## src/rtl/corvus_mmio_pkg.sv

```systemverilog
// rtl/corvus_mmio_pkg.sv - shared memory-map constants for the corvus MMIO blocks
package corvus_mmio_pkg;

  // CPU-visible register width of every MMIO block
  localparam int GPIO_REG_W = 16;

  // GPIO register indices, shared by the address decoder and firmware headers
  typedef enum logic [2:0] {
    GPIO_DATA   = 3'd0,
    GPIO_DIR    = 3'd1,
    GPIO_SET    = 3'd2,
    GPIO_CLR    = 3'd3,
    GPIO_IEN    = 3'd4,
    GPIO_RISE   = 3'd5,
    GPIO_FALL   = 3'd6,
    GPIO_STATUS = 3'd7
  } gpioReg_e;

endpackage

```

## src/rtl/gpio_sync.sv

```systemverilog
// rtl/gpio_sync.sv - pad input synchroniser plus one history flop for edge detection
module gpio_sync #(
  parameter int WIDTH       = 16,
  parameter int SYNC_STAGES = 2
) (
  input  logic             CLK,
  input  logic             RST,
  input  logic [WIDTH-1:0] pinsAsync,
  output logic [WIDTH-1:0] syncOut,
  output logic [WIDTH-1:0] histOut
);

  logic [WIDTH-1:0] stage [SYNC_STAGES];

  // Shift the raw pads through the synchroniser, then keep one extra sample of history
  always_ff @(posedge CLK) begin
    if (RST) begin
      for (int i = 0; i < SYNC_STAGES; i++) begin
        stage[i] <= '0;
      end
      histOut <= '0;
    end else begin
      stage[0] <= pinsAsync;
      for (int i = 1; i < SYNC_STAGES; i++) begin
        stage[i] <= stage[i-1];
      end
      histOut <= stage[SYNC_STAGES-1];
    end
  end

  assign syncOut = stage[SYNC_STAGES-1];

endmodule

```

## src/rtl/gpio_bank.sv

```systemverilog
// rtl/gpio_bank.sv - memory-mapped GPIO bank with edge-triggered interrupt status
module gpio_bank #(
  parameter int          WIDTH       = 16,
  parameter int          SYNC_STAGES = 2,
  parameter logic [15:0] RESET_DIR   = 16'h0000
) (
  input  logic             CLK,
  input  logic             RST,
  input  logic             sel,
  input  logic             write,
  input  logic [2:0]       addr,
  input  logic [15:0]      din,
  output logic [15:0]      dout,
  input  logic [WIDTH-1:0] pins_in,
  output logic [WIDTH-1:0] pins_out,
  output logic [WIDTH-1:0] pins_oe,
  output logic             irq
);

  import corvus_mmio_pkg::*;

  logic [WIDTH-1:0] outReg;
  logic [WIDTH-1:0] dirReg;
  logic [WIDTH-1:0] ienReg;
  logic [WIDTH-1:0] riseReg;
  logic [WIDTH-1:0] fallReg;
  logic [WIDTH-1:0] statusReg;

  logic [WIDTH-1:0] syncIn;
  logic [WIDTH-1:0] histIn;
  logic [WIDTH-1:0] riseEdge;
  logic [WIDTH-1:0] fallEdge;
  logic [WIDTH-1:0] eventBits;
  logic [WIDTH-1:0] wrData;
  logic [WIDTH-1:0] w1cMask;
  logic [WIDTH-1:0] rdNarrow;
  logic [GPIO_REG_W-1:0] readData;

  logic rdStrobe;
  logic wrStrobe;

  // Bits above WIDTH of the CPU bus are simply never stored
  assign rdStrobe = sel & ~write;
  assign wrStrobe = sel & write;
  assign wrData   = din[WIDTH-1:0];

  gpio_sync #(
    .WIDTH       (WIDTH),
    .SYNC_STAGES (SYNC_STAGES)
  ) u_sync (
    .CLK       (CLK),
    .RST       (RST),
    .pinsAsync (pins_in),
    .syncOut   (syncIn),
    .histOut   (histIn)
  );

  // Edge events come from flopped samples only, so pins never reach an output combinationally
  always_comb begin
    riseEdge  = syncIn & ~histIn;
    fallEdge  = ~syncIn & histIn;
    eventBits = (riseEdge & riseReg) | (fallEdge & fallReg);
  end

  // Control registers; reset wins over any access on the same edge
  always_ff @(posedge CLK) begin
    if (RST) begin
      outReg  <= '0;
      dirReg  <= RESET_DIR[WIDTH-1:0];
      ienReg  <= '0;
      riseReg <= '0;
      fallReg <= '0;
    end else if (wrStrobe) begin
      case (addr)
        GPIO_DATA: outReg  <= wrData;
        GPIO_DIR:  dirReg  <= wrData;
        GPIO_SET:  outReg  <= outReg | wrData;
        GPIO_CLR:  outReg  <= outReg & ~wrData;
        GPIO_IEN:  ienReg  <= wrData;
        GPIO_RISE: riseReg <= wrData;
        GPIO_FALL: fallReg <= wrData;
        default:   ;
      endcase
    end
  end

  // Write-1-to-clear mask for STATUS, only during a STATUS write
  always_comb begin
    w1cMask = '0;
    if (wrStrobe && (addr == GPIO_STATUS)) begin
      w1cMask = wrData;
    end
  end

  // STATUS latches events regardless of IEN; a new event beats a same-cycle clear
  always_ff @(posedge CLK) begin
    if (RST) begin
      statusReg <= '0;
    end else begin
      statusReg <= (statusReg & ~w1cMask) | eventBits;
    end
  end

  // Interrupt is a registered OR of the enabled status bits
  always_ff @(posedge CLK) begin
    if (RST) begin
      irq <= 1'b0;
    end else begin
      irq <= |(statusReg & ienReg);
    end
  end

  // Read mux; DATA shows the driven value on outputs and the synchronised pad on inputs
  always_comb begin
    rdNarrow = '0;
    case (addr)
      GPIO_DATA:   rdNarrow = (dirReg & outReg) | (~dirReg & syncIn);
      GPIO_DIR:    rdNarrow = dirReg;
      GPIO_IEN:    rdNarrow = ienReg;
      GPIO_RISE:   rdNarrow = riseReg;
      GPIO_FALL:   rdNarrow = fallReg;
      GPIO_STATUS: rdNarrow = statusReg;
      default:     rdNarrow = '0;
    endcase
    readData = '0;
    readData[WIDTH-1:0] = rdNarrow;
  end

  // Read data register; holds between reads and across writes
  always_ff @(posedge CLK) begin
    if (RST) begin
      dout <= '0;
    end else if (rdStrobe) begin
      dout <= readData;
    end
  end

  assign pins_out = outReg;
  assign pins_oe  = dirReg;

endmodule
```

## config.mk

```make
export PLATFORM = ihp-sg13g2
export DESIGN_NAME = gpio_bank
export DESIGN_NICKNAME = d
export VERILOG_FILES = /design/src/rtl/corvus_mmio_pkg.sv /design/src/rtl/gpio_sync.sv /design/src/rtl/gpio_bank.sv
export SDC_FILE = /design/constraint.sdc
export NUM_CORES = 1
export LEC_CHECK = 0
export ABC_AREA = 0
export BUFFER_PORTS_ARGS = -buffer_cell sg13g2_buf_2
export CORE_UTILIZATION = 59
export CTS_BUF_LIST = sg13g2_buf_16
export DETAILED_ROUTE_END_ITERATION = 16
export PLACE_DENSITY = 0.84
export SETUP_SLACK_MARGIN = 0.05
export SYNTH_ARGS = -nofsm -noshare
export SYNTH_HDL_FRONTEND = slang
export SYNTH_HIERARCHICAL = 1
export SYNTH_SLANG_ARGS = --single-unit
```

## constraint.sdc

```tcl
create_clock -name CLK -period 0.9 [get_ports CLK]
set_input_delay 0.045 -clock CLK [delete_from_list [all_inputs] [get_ports CLK]]
set_output_delay 0.045 -clock CLK [all_outputs]
set_load 0.02 [all_outputs]
```

* Word-level counts from Yosys, hierarchy flattened *
Memories as Yosys holds them, arrays and structs flattened.
Index checks and enable logic that the tools add are counted.

operators by class
  reduce and logical (&&, ||, !) cells = 9
  bitwise logic cells = 23
  equality and inequality tests = 7
  muxes and demuxes = 8

operators with widths
  cell                                                                    count
  16-bit AND                                                              9
  16-bit case mux with 6 select lines                                     1
  16-bit inverter                                                         5
  16-bit bitwise OR                                                       4
  16-bit 2-to-1 mux                                                       3
  16-bit case mux with 3 select lines                                     1
  16-bit OR reduction                                                     1
  3-bit equality test (second input constant)                             4
  2-bit AND reduction                                                     5
  3-bit by 2-bit equality test with 1-bit output (second input constant)  2
  3-bit by 1-bit equality test with 1-bit output (second input constant)  1
  3-bit zero test                                                         1
  1-bit 2-to-1 mux                                                        3
  3-bit nonzero test                                                      1
  1-bit AND                                                               2
  1-bit bitwise OR                                                        2
  1-bit logical AND                                                       1
  1-bit inverter                                                          1

storage, ports and cells
  logic and storage cells = 57
  RAM bits = 32
  input port bits = 39
  output and inout bits = 49
  memories kept = 1
  register bits after elaboration = 129

memories
  memory        depth  bits a word  rd ports  clocked after Yosys merged registers in  wr ports  line             text
  u_sync.stage  2      16           2         0                                        2         gpio_sync.sv:13  logic [WIDTH-1:0] stage [SYNC_STAGES];

* Depth between registers and ports, before layout *
  depth after elaboration = 6
  mapped depth = 8
  depth with buffers taken out = 4

* Cells and area by module *
The synthesis kept the hierarchy.

modules (own cells, without submodules)
  module     area an instance (sq um)  seq. area each (sq um)  cells each  instances
  gpio_bank  11331.2                   5535.7                  735         1
  gpio_sync  3148.0                    2351.5                  118         1

* Worst setup path before layout *
No wires, ideal clock.

  path kind = register to register
  start = register dirReg[12] (netlist: pins_oe[12])
  end = register dout[12]
  clock period less this slack = 0.877 ns
  required time = 0.775 ns
  path buffers = 0
  path slack = 0.023 ns
  stages on the path, launching flop included = 5
  setup time = 0.125 ns
  arrival = 0.752 ns
  path through = dfrbpq_1 -> mux2_1 -> mux2_1 -> a221oi_1 -> a21oi_1

between the ends
  longest elaborated chain between the ends = 4
  elaborated cells between the ends (all ways) = 5
  those cells by class = 1 x mux; 4 x bitwise

RTL lines
  element                                  line              text
  from (decl)                              gpio_bank.sv:23   logic [WIDTH-1:0] dirReg;
  from (signal assigned)                   gpio_bank.sv:69   dirReg <= RESET_DIR[WIDTH-1:0];
  from (signal assigned)                   gpio_bank.sv:76   GPIO_DIR: dirReg <= wrData;
  16-bit inverter                          gpio_bank.sv:117  GPIO_DATA: rdNarrow = (dirReg & outReg) | (~dirReg & syncIn);
  16-bit AND                               gpio_bank.sv:117
  16-bit bitwise OR                        gpio_bank.sv:117
  16-bit case mux with 6 select lines (*)  gpio_bank.sv:116  case (addr)
  to (signal assigned)                     gpio_bank.sv:134  dout <= readData;
  to (decl)                                gpio_bank.sv:13   output logic [15:0] dout,

Mark *: on every way between the ends. The rest lies on a longest branch, timed or not.
A chain may end at the register's enable or synchronous reset.

* Worst setup path in the final report *
Same ends and word-level chain as after synthesis.

==> impl_metrics.yaml <==
synth:
  ys_seq_area_share_pct: 54.5
  synth-main-ff-cell: "dfrbpq_1"
  synth_area_leaders: "dfrbpq_1 (54%), a21oi_1 (7.3%), nand2_1 (6.5%)"
  postSynthCellCount: 853
  synth-seq-cells: 161
  ys_types: 27
  yosys_warnings: 4
  syn_area_mm2: 0.0145
  synth.largest_area_cell: "dfrbpq_1"
  syn-mean-instance-area_um2: 17.0
  post-synth-top-count-cell: "dfrbpq_1"
  synth.top_cell.area_share_pct: 54.5
  ys_top_cells_by_count: "dfrbpq_1 (161), nand2_1 (130), a21oi_1 (117)"
drt:
  vias: 7280
  drtIter0Drc: 562
  wl_metal3_um: 14900
  wl_metal2_um: 16900
  drc_errors: 0
  routedWlPerCell_um: 28.5
  drtPass1Iterations: 5
  totalWireLength_um: 34700
  ant_nets: 0
  dr_wl_metal4_um: 2940
  vias_per_cell: 5.97
clock_network:
  cts_inserted_buffers: 49
  clkTransAtPathRegs_ns: 0.02
  tritoncts: "built"
  numClockSinks: 161
  cts_root_buf: "buf_16"
  cts_setup_buffers: 0
  clk_latency_ns: 0.29
  htree_levels: 5
  clockBufferDepth: 3
die:
  core_mm2: 0.0242
  die-area_mm2: 0.0367
  initial_core_util_pct: 59.9
  num_rows: 41
  ioPinCount: 88
  dieWidth_um: 192
  taps: 0
  die_h_um: 192
timing:
  finalHoldViolations: 0
  max_slew_margin_pct: 89.1
  min_period_ns: 0.872
  drv_fanout: 1
  fmax_mhz: 1150
  rsz0062_at_grt: "true"
  finClkSkew_ns: 0.0106
  whs_ns: 0.0232
  period_share_pct: 96.9
  finalSetupViolCount: 0
  worstMarginPinSlew_ns: 0.274
  slew_violations: 0
critical_path:
  setup.worst_path.end_class: "flop"
  arrival_ns: 1.03
  crit_path_start_kind: "flop"
  max_stage_delay_ns: 0.19
  crit_top_cell: "mux2_1"
  crit_required_ns: 1.05
  reg2reg_setup_slack_ns: 0.03
  crit_path_max_fanout: 2
  path_cells: "mux2_1 -> mux2_1 -> a221oi_1 -> a21oi_1"
  cp_slowest_cell: "dfrbpq_2"
  crit_type: "reg2reg"
grt:
  grt_pass1_wl_um: 53000
  first_global_vias: 7285
  grt_max_degree: 17
  grt.total_usage_pct: 12.8
  grt_overflow: 0
  grt_antenna_before_repair: 0
layout:
  drive_above_1_share_pct: 18.9
  instances_no_fill: 1220
  area_delta_synth_final_pct: 34.8
  antennaDiodeCount: 0
  fin_nets: 1258
  utilization_pct: 80.8
  stdcell_area_mm2: 0.0195
place:
  dpl.hpwl_um: 24700
  gp_congestion: 0.498
  dp_cells: 1137
  placed_cell_area_mm2: 0.0168
  portBuffers: 87
hold_path:
  hold_path.class: "in2reg"
run:
  maxCapViolations: 0
power:
  fin_total_pwr_mw: 21.8
  ir_drop_mv: 10.4
  p_leak_nw: 462
  p_per_area_mw_per_mm2: 1120
outcome:
  violations: "max-fanout violations"
  status: "finished, violations left"
[worst max-delay path: cells and delay by family, from the launching register on]
family          cells  cell delay [ns]
mux                 2             0.28
compound gates      2             0.27
flops               1             0.19
[timing repair]
| action | in CTS | in global routing |
|---|---|---|
| hold buffers | 31 | 0 |
| resized for setup | 0 | 9 |
| hold endpoints to repair | 66 | 0 |
| pin swaps | 2 | 10 |
| setup endpoints to repair | 1 | 8 |
[worst paths after layout]
path	depth (start not counted)	from	end
worst max-delay path	4	pins_oe[12]	dout[12]
worst min-delay path	3	din[4]	ienReg[4]
worst max register to register	4	pins_oe[12]	dout[12]
worst min register to register	1	u_sync/stage[0][8]	u_sync/stage[0][24]
[layout make-up]
type	count	area, µm²
Clock buffer	49	2220
Clock inverter	3	16.3
Multi-Input combinational cell	579	5490
Fill cell	887	4650
Sequential cell	161	7910
Inverter	22	120
Timing Repair Buffer	245	2600
Tie cell	161	1170
[flip-flops by register name, summed over array words and instances, names as in the netlist]
register,cells
riseReg,16
u_sync/histOut,16
dout,16
pins_oe,16
ienReg,16
u_sync/stage,32
irq,1
statusReg,16
fallReg,16
pins_out,16
[layout by cell type (no fill, tap or decap), types with 41 or more instances in the layout]
cell      instances
o21ai_1          81
dfrbpq_1        151
nor2b_1          80
tiehi           161
buf_1            70
nand2_1         130
a22oi_1          41
a21oi_1         117
buf_2           116
buf_16           49
[per-layer routing]
metal   part of all wire, %  GRT usage (%)
Metal2                   49           32.0
Metal3                   43           19.3
Metal4                  8.5           1.30
Metal5                 0.14              0
[cell families (layout without fill, tap and decap cells)]
logic type / Yosys count / after routing / share of synthesized area, %
DFF: 161 / 161 / 54.5
buffers and inverters: 111 / 319 / 7.52
AOI/OAI and AO/OA: 255 / 255 / 17.0
other: 2 / 161 / 0.100
muxes: 25 / 25 / 3.41
and+or+nand+nor: 299 / 299 / 17.5
[per-stage QoR]
| stage | TNS [ns] | setup WS [ns] |
|---|---|---|
| 5_1_grt | 0 | 0.0102 |
| 3_3_place_gp | -3.66 | -0.127 |
| 6_report | 0 | 0.0278 |
| 4_1_cts | 0 | 0.0323 |
| 3_5_place_dp | -6.34 | -0.143 |
| 2_1_floorplan | 0 | 0.0599 |
[power breakdown]
group	switching [mW]	total (mW)	internal, mW
clock	2.84	10.7	7.88
combinational	0.582	1.05	0.464
sequential	0.0867	10.0	9.92
total	3.50	21.8	18.3
No activity file was read; power rests on OpenSTA's default activity.
